File: src/rtl/hamming_decoder.sv
// Streaming Hamming [7,4] single-error-correcting decoder with a two-stage valid/ready pipeline.
// Define HAMMING_DEC_STATS_EN to build the saturating word/correction counters.
module hamming_decoder #(
  parameter int CNT_W = 16
) (
  input  logic             clk,
  input  logic             rst_n,
  input  logic [6:0]       in_codeword,
  input  logic             in_valid,
  output logic             in_ready,
  output logic [3:0]       out_data,
  output logic [2:0]       out_syndrome,
  output logic             out_corrected,
  output logic             out_valid,
  input  logic             out_ready,
  input  logic             stats_clr,
  output logic [CNT_W-1:0] word_count,
  output logic [CNT_W-1:0] corr_count
);

  logic [2:0] in_syn;
  logic       s1_valid;
  logic [6:0] s1_code;
  logic [2:0] s1_syn;
  logic       s1_move;
  logic [7:0] syn_onehot;
  logic [6:0] fixed;

  // Each syndrome bit covers the positions whose index has that bit set.
  assign in_syn[0] = in_codeword[0] ^ in_codeword[2] ^ in_codeword[4] ^ in_codeword[6];
  assign in_syn[1] = in_codeword[1] ^ in_codeword[2] ^ in_codeword[5] ^ in_codeword[6];
  assign in_syn[2] = in_codeword[3] ^ in_codeword[4] ^ in_codeword[5] ^ in_codeword[6];

  assign s1_move  = !out_valid || out_ready;
  assign in_ready = !s1_valid || s1_move;

  // Syndrome k selects position k (bit k-1); syndrome 0 lands on the dropped bit 0.
  assign syn_onehot = 8'd1 << s1_syn;
  assign fixed      = s1_code ^ syn_onehot[7:1];

  always_ff @(posedge clk or negedge rst_n) begin
    if (!rst_n) begin
      s1_valid <= 1'b0;
      s1_code  <= '0;
      s1_syn   <= '0;
    end else if (in_ready) begin
      s1_valid <= in_valid;
      if (in_valid) begin
        s1_code <= in_codeword;
        s1_syn  <= in_syn;
      end
    end
  end

  always_ff @(posedge clk or negedge rst_n) begin
    if (!rst_n) begin
      out_valid     <= 1'b0;
      out_data      <= '0;
      out_syndrome  <= '0;
      out_corrected <= 1'b0;
    end else if (s1_move) begin
      out_valid <= s1_valid;
      if (s1_valid) begin
        out_data      <= {fixed[6], fixed[5], fixed[4], fixed[2]};
        out_syndrome  <= s1_syn;
        out_corrected <= |s1_syn;
      end
    end
  end

`ifdef HAMMING_DEC_STATS_EN
  logic handshake;

  assign handshake = out_valid && out_ready;

  // Clear takes priority over a same-cycle handshake; both counters stick at all-ones.
  always_ff @(posedge clk or negedge rst_n) begin
    if (!rst_n) begin
      word_count <= '0;
      corr_count <= '0;
    end else if (stats_clr) begin
      word_count <= '0;
      corr_count <= '0;
    end else if (handshake) begin
      if (word_count != '1) word_count <= word_count + CNT_W'(1);
      if (out_corrected && (corr_count != '1)) corr_count <= corr_count + CNT_W'(1);
    end
  end
`else
  logic unused_stats_clr;

  assign unused_stats_clr = stats_clr;
  assign word_count       = '0;
  assign corr_count       = '0;
`endif

endmodule

File: config.mk
export PLATFORM = ihp-sg13g2
export DESIGN_NAME = hamming_decoder
export DESIGN_NICKNAME = d
export VERILOG_FILES = /design/src/rtl/hamming_decoder.sv
export SDC_FILE = /design/constraint.sdc
export NUM_CORES = 1
export LEC_CHECK = 0
export ABC_AREA = 1
export BUFFER_PORTS_ARGS = -buffer_cell sg13g2_buf_2
export CORE_AREA = 17 17 80 83
export DETAILED_ROUTE_END_ITERATION = 8
export DIE_AREA = 0 0 97 100
export PLACE_DENSITY = 0.83
export SLEW_MARGIN = 20
export SYNTH_ARGS = -nofsm -noshare
export SYNTH_HDL_FRONTEND = slang
export SYNTH_SLANG_ARGS = --single-unit
export TNS_END_PERCENT = 50
File: constraint.sdc
create_clock -name clk -period 2 [get_ports clk]
set_clock_uncertainty 0.1 [all_clocks]
set_input_delay 0.4 -clock clk [delete_from_list [all_inputs] [get_ports clk]]
set_output_delay 0.4 -clock clk [all_outputs]
set_load 0.05 [all_outputs]
==> flow_results.xml, run 1 <==
<?xml version="1.0" encoding="UTF-8"?>
<metrics>
  <group name="cts">
    <metric name="clockBufferDepth" unit="">2</metric>
    <metric name="cts.repair.resized" unit="">0</metric>
    <metric name="cts_tree" unit="">built</metric>
    <metric name="clk_pin_slew_worst_paths" unit="ps">50</metric>
    <metric name="tritoncts.num_buffers" unit="">5</metric>
    <metric name="post-cts-setup-buffers" unit="">0</metric>
    <metric name="cts_root_buf" unit="">sg13g2_buf_2</metric>
    <metric name="cts.hold.buffers_added" unit="">0</metric>
    <metric name="worstSkewPairLatency" unit="ps">180</metric>
    <metric name="numClockSinks" unit="">17</metric>
    <metric name="cts-htree-levels" unit="">2</metric>
  </group>
  <group name="placed_design">
    <metric name="place.port_buffers" unit="">20</metric>
    <metric name="gp_routability_congestion" unit="">0.556</metric>
    <metric name="dpl_cell_area" unit="um^2">1960</metric>
    <metric name="dp_slack" unit="ps">700</metric>
    <metric name="dp_hpwl" unit="um">2550</metric>
  </group>
  <group name="floorplanning">
    <metric name="floorplan.die.height" unit="um">100</metric>
    <metric name="design.die.area" unit="um^2">9700</metric>
    <metric name="floorplan.initialDensity" unit="%">47.3</metric>
    <metric name="num_io_pins" unit="">54</metric>
    <metric name="std_cell_rows" unit="">16</metric>
    <metric name="core-area" unit="um^2">3770</metric>
    <metric name="die_x" unit="um">97</metric>
    <metric name="well_tap_cell_count" unit="">0</metric>
  </group>
  <group name="drt">
    <metric name="detail_route.wirelength" unit="um">2890</metric>
    <metric name="drtPass1Iterations" unit="">4</metric>
    <metric name="drt_iter0_markers" unit="">27</metric>
    <metric name="wl_metal3" unit="um">1490</metric>
    <metric name="post_drt_wl_per_cell" unit="um">18.5</metric>
    <metric name="antenna_left" unit="">0</metric>
    <metric name="wl_metal4" unit="um">30</metric>
    <metric name="vias_per_cell" unit="">4.24</metric>
    <metric name="drc_errors" unit="">0</metric>
    <metric name="drt-metal2-wl" unit="um">1370</metric>
    <metric name="via_count" unit="">661</metric>
  </group>
  <group name="synth">
    <metric name="mappedNetlistArea" unit="um^2">1780</metric>
    <metric name="synthesis.area_per_instance" unit="um^2">14.2</metric>
    <metric name="post_synth_num_cell_types" unit="">18</metric>
    <metric name="synth_seq_area_share" unit="%">46.7</metric>
    <metric name="yosysWarningCount" unit="">1</metric>
    <metric name="ys_seq_elements" unit="">17</metric>
    <metric name="gate_count_post_synth" unit="">126</metric>
  </group>
  <group name="layout">
    <metric name="final_cell_area" unit="um^2">2020</metric>
    <metric name="final.fill_count" unit="">234</metric>
    <metric name="area_added_between_synthesis_and_finish" unit="%">13.5</metric>
    <metric name="design.final.nets" unit="">167</metric>
    <metric name="layout-drive-gt1-share" unit="%">23.1</metric>
    <metric name="multiInputGateArea" unit="um^2">604</metric>
    <metric name="seq_area" unit="um^2">833</metric>
    <metric name="antennaDiodeCount" unit="">0</metric>
  </group>
  <group name="timing">
    <metric name="timing.slew.headroom" unit="%">91.9</metric>
    <metric name="timing.hold.ws" unit="ps">194</metric>
    <metric name="timing.final.crit_share" unit="%">64.5</metric>
    <metric name="unrepaired_setup_endpoints_after_global_routing" unit="">false</metric>
    <metric name="number_of_max_fanout_violations_in_the_final_report" unit="">0</metric>
    <metric name="period_needed" unit="ps">1290</metric>
    <metric name="max_freq" unit="MHz">775</metric>
    <metric name="worst_pin_slew" unit="ps">203</metric>
    <metric name="finalHoldViolCount" unit="">0</metric>
    <metric name="final-setup-viol-count" unit="">0</metric>
    <metric name="slew_viol_final" unit="">0</metric>
    <metric name="setup_tns" unit="ps">0</metric>
    <metric name="setup_slack" unit="ps">710</metric>
  </group>
  <group name="status">
    <metric name="run_status" unit="">finished clean</metric>
  </group>
  <group name="worst_setup_path">
    <metric name="critical_path.cell_chain" unit="">buf_2, inv_4, nand3_1, buf_2</metric>
    <metric name="timing.reg2reg.worst_path_depth" unit="">5</metric>
    <metric name="cp_data_required_time" unit="ps">1500</metric>
    <metric name="criticalPathCategory" unit="">input pin to primary output</metric>
    <metric name="worstSetupStartpointType" unit="">input pin</metric>
    <metric name="worst_path_max_delay_cell" unit="">sg13g2_buf_2</metric>
    <metric name="regToRegSetupSlack" unit="ps">1010</metric>
    <metric name="timing.critical_path.fanout_max" unit="">3</metric>
    <metric name="crit_path_max_incr_delay" unit="ps">180</metric>
    <metric name="worst_setup_path_end_kind" unit="">primary output</metric>
    <metric name="worst_ep_arrival_time" unit="ps">790</metric>
    <metric name="worst_setup_path_startpoint" unit="">out_ready</metric>
    <metric name="timing.rr.start" unit="">out_valid</metric>
    <metric name="cpMostUsedCell" unit="">sg13g2_buf_2</metric>
    <metric name="setup.worst_path.end" unit="">in_ready</metric>
    <metric name="r2r-end" unit="">s1_syn[0]</metric>
  </group>
  <group name="global_route">
    <metric name="largest_net_degree_at_the_start_of_global_routing" unit="">9</metric>
    <metric name="grt_pass1_vias" unit="">742</metric>
    <metric name="track_usage" unit="%">4.58</metric>
    <metric name="first_pass_grt_wire_length" unit="um">4630</metric>
    <metric name="globalRouteOverflowTotal" unit="">0</metric>
    <metric name="grt_antenna_before_repair" unit="">0</metric>
  </group>
  <group name="hold_path">
    <metric name="type_of_the_most_critical_hold_path" unit="">flip-flop to flip-flop</metric>
  </group>
  <group name="power">
    <metric name="vdd_drop_max" unit="V">0.00285</metric>
    <metric name="seq_power_share" unit="%">57.0</metric>
    <metric name="pwr-share-clk" unit="%">11.7</metric>
    <metric name="power.density" unit="nW/um^2">513</metric>
    <metric name="switching_power" unit="uW">343</metric>
    <metric name="static-leakage-power" unit="uW">0.115</metric>
    <metric name="sw_frac_of_total" unit="%">33.0</metric>
    <metric name="p_comb_share" unit="%">31.3</metric>
    <metric name="design_power_total" unit="uW">1040</metric>
    <metric name="intPower" unit="uW">696</metric>
  </group>
  <group name="run">
    <metric name="drv_cap" unit="">0</metric>
  </group>
</metrics>
critical path: cells and delay by family:
kind,cells,cell delay [ps]
AND/OR/NAND/NOR,1,120
buffers and inverters,3,270
worst min-delay path by stage:
stage                               start               to  cells after the start
after floorplan                s1_code[5]       s1_code[5]                      2
after global placement    out_syndrome[2]  out_syndrome[2]                      2
after detailed placement  out_syndrome[2]  out_syndrome[2]                      2
after CTS                 out_syndrome[2]  out_syndrome[2]                      2
after global routing      out_syndrome[2]  out_syndrome[2]                      2
final                     out_syndrome[1]  out_syndrome[1]                      2
cell type report:
cell class / count / share of cell area (%)
flip-flops and latches: 17 / 41.1
multi-input cells: 61 / 29.8
tie cells: 32 / 11.5
repair buffers: 24 / 10.4
inverters: 14 / 4.12
clock buffers: 5 / 2.24
clock inverters: 3 / 0.806
power groups by stage:
stage / registers, uW / clock network, uW / logic (uW)
4_1_cts: 593 / 126 / 326
6_report: 592 / 122 / 325
3_5_place_dp: 599 / 0 / 326
3_3_place_gp: 595 / 0 / 320
2_1_floorplan: 691 / 0 / 162
5_1_grt: 599 / 140 / 355
metrics by stage:
stage / utilization [%] / std cells
after floorplan: - / 157
after global placement: 52.0 / 148
after detailed placement: 52.0 / 148
after CTS: 53.7 / 156
after global routing: 53.7 / 156
final: 53.7 / 156
layout by cell type, fill, tap and decap left out, types with 2 or more instances in the layout:
cell | synthesis | final
sg13g2_xor2_1 | 3 | 3
sg13g2_inv_1 | 12 | 15
sg13g2_o21ai_1 | 2 | 2
sg13g2_tielo | 1 | 32
sg13g2_a21oi_1 | 7 | 7
sg13g2_buf_1 | 32 | 4
sg13g2_nor2_1 | 8 | 8
sg13g2_nand2_1 | 14 | 14
sg13g2_nand2_2 | 5 | 5
sg13g2_nand3_1 | 8 | 8
sg13g2_buf_2 | 0 | 25
sg13g2_a21oi_2 | 2 | 2
sg13g2_nor2_2 | 2 | 2
sg13g2_dfrbpq_1 | 17 | 17
sg13g2_xnor2_1 | 9 | 9
flip-flops by register name (all words and copies together), names as in the netlist:
register and cells:
s1_code 4, s1_valid 1, out_corrected 1, out_data 4, s1_syn 3, out_valid 1, out_syndrome 3
routing by layer:
layer | vias up | share of wire, % | GRT usage (%)
Metal1 | 399 | - | -
Metal2 | 258 | 47 | 11.2
Metal3 | 4 | 52 | 7.60
Metal4 | 0 | 1.0 | 0
Metal5 | - | 0 | 0
synth_stat cells (all sizes together):
| master | instances | share of area [%] |
|---|---|---|
| xnor2 | 9 | 7.3 |
| xor2 | 3 | 2.4 |
| a21oi | 9 | 5.2 |
| a22oi | 1 | 0.61 |
| o21ai | 2 | 1.0 |
| dfrbpq | 17 | 47 |
| buf | 33 | 14 |
| inv | 14 | 4.7 |
| nand2 | 19 | 8.7 |
| nand3 | 8 | 4.1 |
| tielo | 1 | 0.41 |
| nor2 | 10 | 4.5 |
kinds of logic (layout without fill, tap and decap cells):
logic type / after synthesis / in the layout / share of synthesized area (%)
and+or+nand+nor: 37 / 37 / 17.3
other: 1 / 32 / 0.407
DFF: 17 / 17 / 46.7
buffers and inverters: 47 / 46 / 19.0
AOI/OAI and AO/OA: 12 / 12 / 6.81
xor gates and xnor gates: 12 / 12 / 9.77
Power figures use the tool's default switching activity.
==> run 2, diff against run 1 <==
--- a/config.mk
+++ b/config.mk
@@ -7,10 +7,10 @@
 export LEC_CHECK = 0
 export ABC_AREA = 1
 export BUFFER_PORTS_ARGS = -buffer_cell sg13g2_buf_2
-export CORE_AREA = 17 17 80 83
+export CORE_MARGIN = 17
+export CORE_UTILIZATION = 42
 export DETAILED_ROUTE_END_ITERATION = 8
-export DIE_AREA = 0 0 97 100
-export PLACE_DENSITY = 0.83
+export PLACE_DENSITY = 0.8
 export SLEW_MARGIN = 20
 export SYNTH_ARGS = -nofsm -noshare
 export SYNTH_HDL_FRONTEND = slang
==> constraint.sdc (replaced) <==
create_clock -name clk -period 1.1 [get_ports clk]
set_clock_uncertainty 0.1 [all_clocks]
set_input_delay 0.22 -clock clk [delete_from_list [all_inputs] [get_ports clk]]
set_output_delay 0.22 -clock clk [all_outputs]
set_load 0.05 [all_outputs]
==> flow_results.xml, run 2 (same netlist as run 1, synthesis figures left out) <==
<?xml version="1.0" encoding="UTF-8"?>
<metrics>
  <group name="global_route">
    <metric name="grt_pass1_vias" unit="">771</metric>
    <metric name="track_usage" unit="%">4.43</metric>
    <metric name="first_pass_grt_wire_length" unit="um">4640</metric>
    <metric name="grt_antenna_before_repair" unit="">0</metric>
    <metric name="largest_net_degree_at_the_start_of_global_routing" unit="">9</metric>
    <metric name="globalRouteOverflowTotal" unit="">0</metric>
  </group>
  <group name="drt">
    <metric name="drt_iter0_markers" unit="">18</metric>
    <metric name="antenna_left" unit="">0</metric>
    <metric name="drtPass1Iterations" unit="">4</metric>
    <metric name="drc_errors" unit="">0</metric>
    <metric name="post_drt_wl_per_cell" unit="um">18.2</metric>
    <metric name="via_count" unit="">686</metric>
    <metric name="detail_route.wirelength" unit="um">2890</metric>
    <metric name="wl_metal4" unit="um">12</metric>
    <metric name="drt-metal2-wl" unit="um">1340</metric>
    <metric name="wl_metal3" unit="um">1540</metric>
    <metric name="vias_per_cell" unit="">4.31</metric>
  </group>
  <group name="layout">
    <metric name="layout-drive-gt1-share" unit="%">23.3</metric>
    <metric name="antennaDiodeCount" unit="">0</metric>
    <metric name="most-common-layout-cells" unit="">32 x sg13g2_tielo, 24 x sg13g2_buf_2, 16 x sg13g2_dfrbpq_1</metric>
    <metric name="design.final.nets" unit="">170</metric>
    <metric name="final_cell_count_no_fill" unit="">159</metric>
    <metric name="area_added_between_synthesis_and_finish" unit="%">15.2</metric>
    <metric name="mostFrequentLayoutCell" unit="">sg13g2_tielo</metric>
    <metric name="layout_top_registers" unit="">out_data: 4 flops, s1_code: 4 flops</metric>
    <metric name="layout.core_utilization" unit="%">52.4</metric>
    <metric name="final.fill_count" unit="">243</metric>
  </group>
  <group name="power">
    <metric name="vdd_drop_max" unit="V">0.00404</metric>
    <metric name="static-leakage-power" unit="uW">0.123</metric>
    <metric name="power.density" unit="nW/um^2">923</metric>
  </group>
  <group name="placed_design">
    <metric name="placedCellCount" unit="">149</metric>
    <metric name="gp_routability_congestion" unit="">0.558</metric>
    <metric name="place.port_buffers" unit="">20</metric>
    <metric name="dp_hpwl" unit="um">2520</metric>
  </group>
  <group name="cts">
    <metric name="cts_tree" unit="">built</metric>
    <metric name="worstSkewPairLatency" unit="ps">180</metric>
    <metric name="clockBufferDepth" unit="">2</metric>
    <metric name="cts.hold.buffers_added" unit="">0</metric>
    <metric name="tritoncts.num_buffers" unit="">5</metric>
    <metric name="cts_root_buf" unit="">sg13g2_buf_2</metric>
    <metric name="numClockSinks" unit="">17</metric>
    <metric name="cts-htree-levels" unit="">2</metric>
    <metric name="clk_pin_slew_worst_paths" unit="ps">50</metric>
  </group>
  <group name="worst_setup_path">
    <metric name="criticalPathCategory" unit="">flip-flop to primary output</metric>
    <metric name="worst_setup_path_end_kind" unit="">primary output</metric>
    <metric name="worstSetupStartpointType" unit="">flip-flop</metric>
    <metric name="cp_data_required_time" unit="ps">780</metric>
    <metric name="worst_ep_arrival_time" unit="ps">640</metric>
    <metric name="timing.critical_path.fanout_max" unit="">3</metric>
  </group>
  <group name="floorplanning">
    <metric name="design.die.area" unit="um^2">9830</metric>
    <metric name="num_io_pins" unit="">54</metric>
    <metric name="well_tap_cell_count" unit="">0</metric>
    <metric name="core-area" unit="um^2">3920</metric>
    <metric name="floorplan.initialDensity" unit="%">45.5</metric>
    <metric name="std_cell_rows" unit="">16</metric>
    <metric name="die_x" unit="um">99.2</metric>
    <metric name="floorplan.die.height" unit="um">99.2</metric>
  </group>
  <group name="hold_path">
    <metric name="type_of_the_most_critical_hold_path" unit="">input pin to async pin</metric>
  </group>
  <group name="timing">
    <metric name="worst_pin_slew" unit="ps">208</metric>
    <metric name="setup_tns" unit="ps">0</metric>
    <metric name="unrepaired_setup_endpoints_after_global_routing" unit="">false</metric>
    <metric name="max_freq" unit="MHz">1040</metric>
    <metric name="timing.final.crit_share" unit="%">87.3</metric>
    <metric name="finalHoldViolCount" unit="">0</metric>
    <metric name="final-setup-viol-count" unit="">0</metric>
    <metric name="period_needed" unit="ps">960</metric>
    <metric name="timing.slew.headroom" unit="%">91.7</metric>
    <metric name="number_of_max_fanout_violations_in_the_final_report" unit="">0</metric>
    <metric name="slew_viol_final" unit="">0</metric>
  </group>
  <group name="run">
    <metric name="drv_cap" unit="">0</metric>
  </group>
  <group name="status">
    <metric name="run_status" unit="">finished clean</metric>
  </group>
</metrics>
run 2: cell types whose count changed in the layout (fill, tap and decap cells not counted), sizes merged:
cell,delta
buf,+3
run 2: what timing repair did:
item	in CTS	in global routing
setup endpoints to repair	0	1
resized for setup	0	1
setup buffers	0	2
run 2: layout make-up:
cell class | count | area, um^2 | share of cell area (%)
clock buffers | 5 | 45.4 | 2.21
multi-input cells | 61 | 604 | 29.4
tie cells | 32 | 232 | 11.3
flip-flops and latches | 17 | 835 | 40.6
inverters | 14 | 83.5 | 4.06
repair buffers | 27 | 238 | 11.6
clock inverters | 3 | 16.3 | 0.795
run 2: metal layers:
layer / GRT usage [%] / share of wire (%) / vias to the layer above
Metal2: 9.82 / 46 / 281
Metal5: 0 / 0 / -
Metal3: 8.06 / 53 / 2
Metal4: 0 / 0.41 / 0
Metal1: - / - / 403
run 2: final timing paths:
path	slack, ps	cells after the start	startpoint	end
max in group asynchronous	520	2	rst_n	out_syndrome[1]
worst min register to register	190	2	out_syndrome[1]	out_syndrome[1]
worst max-delay path	140	2	s1_valid	in_ready
min in group clk	130	3	in_codeword[4]	s1_code[4]
worst min-delay path	110	1	rst_n	out_valid
worst max register to register	150	6	s1_valid	s1_code[2]
run 2: where the power goes:
group          switching [uW]  total (uW)  internal [uW]
sequential               57.3        1080           1020
clock                     126         224           98.1
combinational             441         596            155
run 2: critical path, cell delays in order (launching register included):
cell             delay (ps)
sg13g2_dfrbpq_1         200
sg13g2_nand3_1          120
sg13g2_buf_4            140
run 2: through the flow:
step	setup WS (ps)	hold slack [ps]	area [um^2]	power (uW)
floorplan	-131	181	2010	1550
global placement	96.0	177	1970	1670
detailed placement	61.8	183	1970	1680
CTS	52.6	108	2030	1900
global route	43.1	87.6	2050	2000
finish	140	111	2050	1900
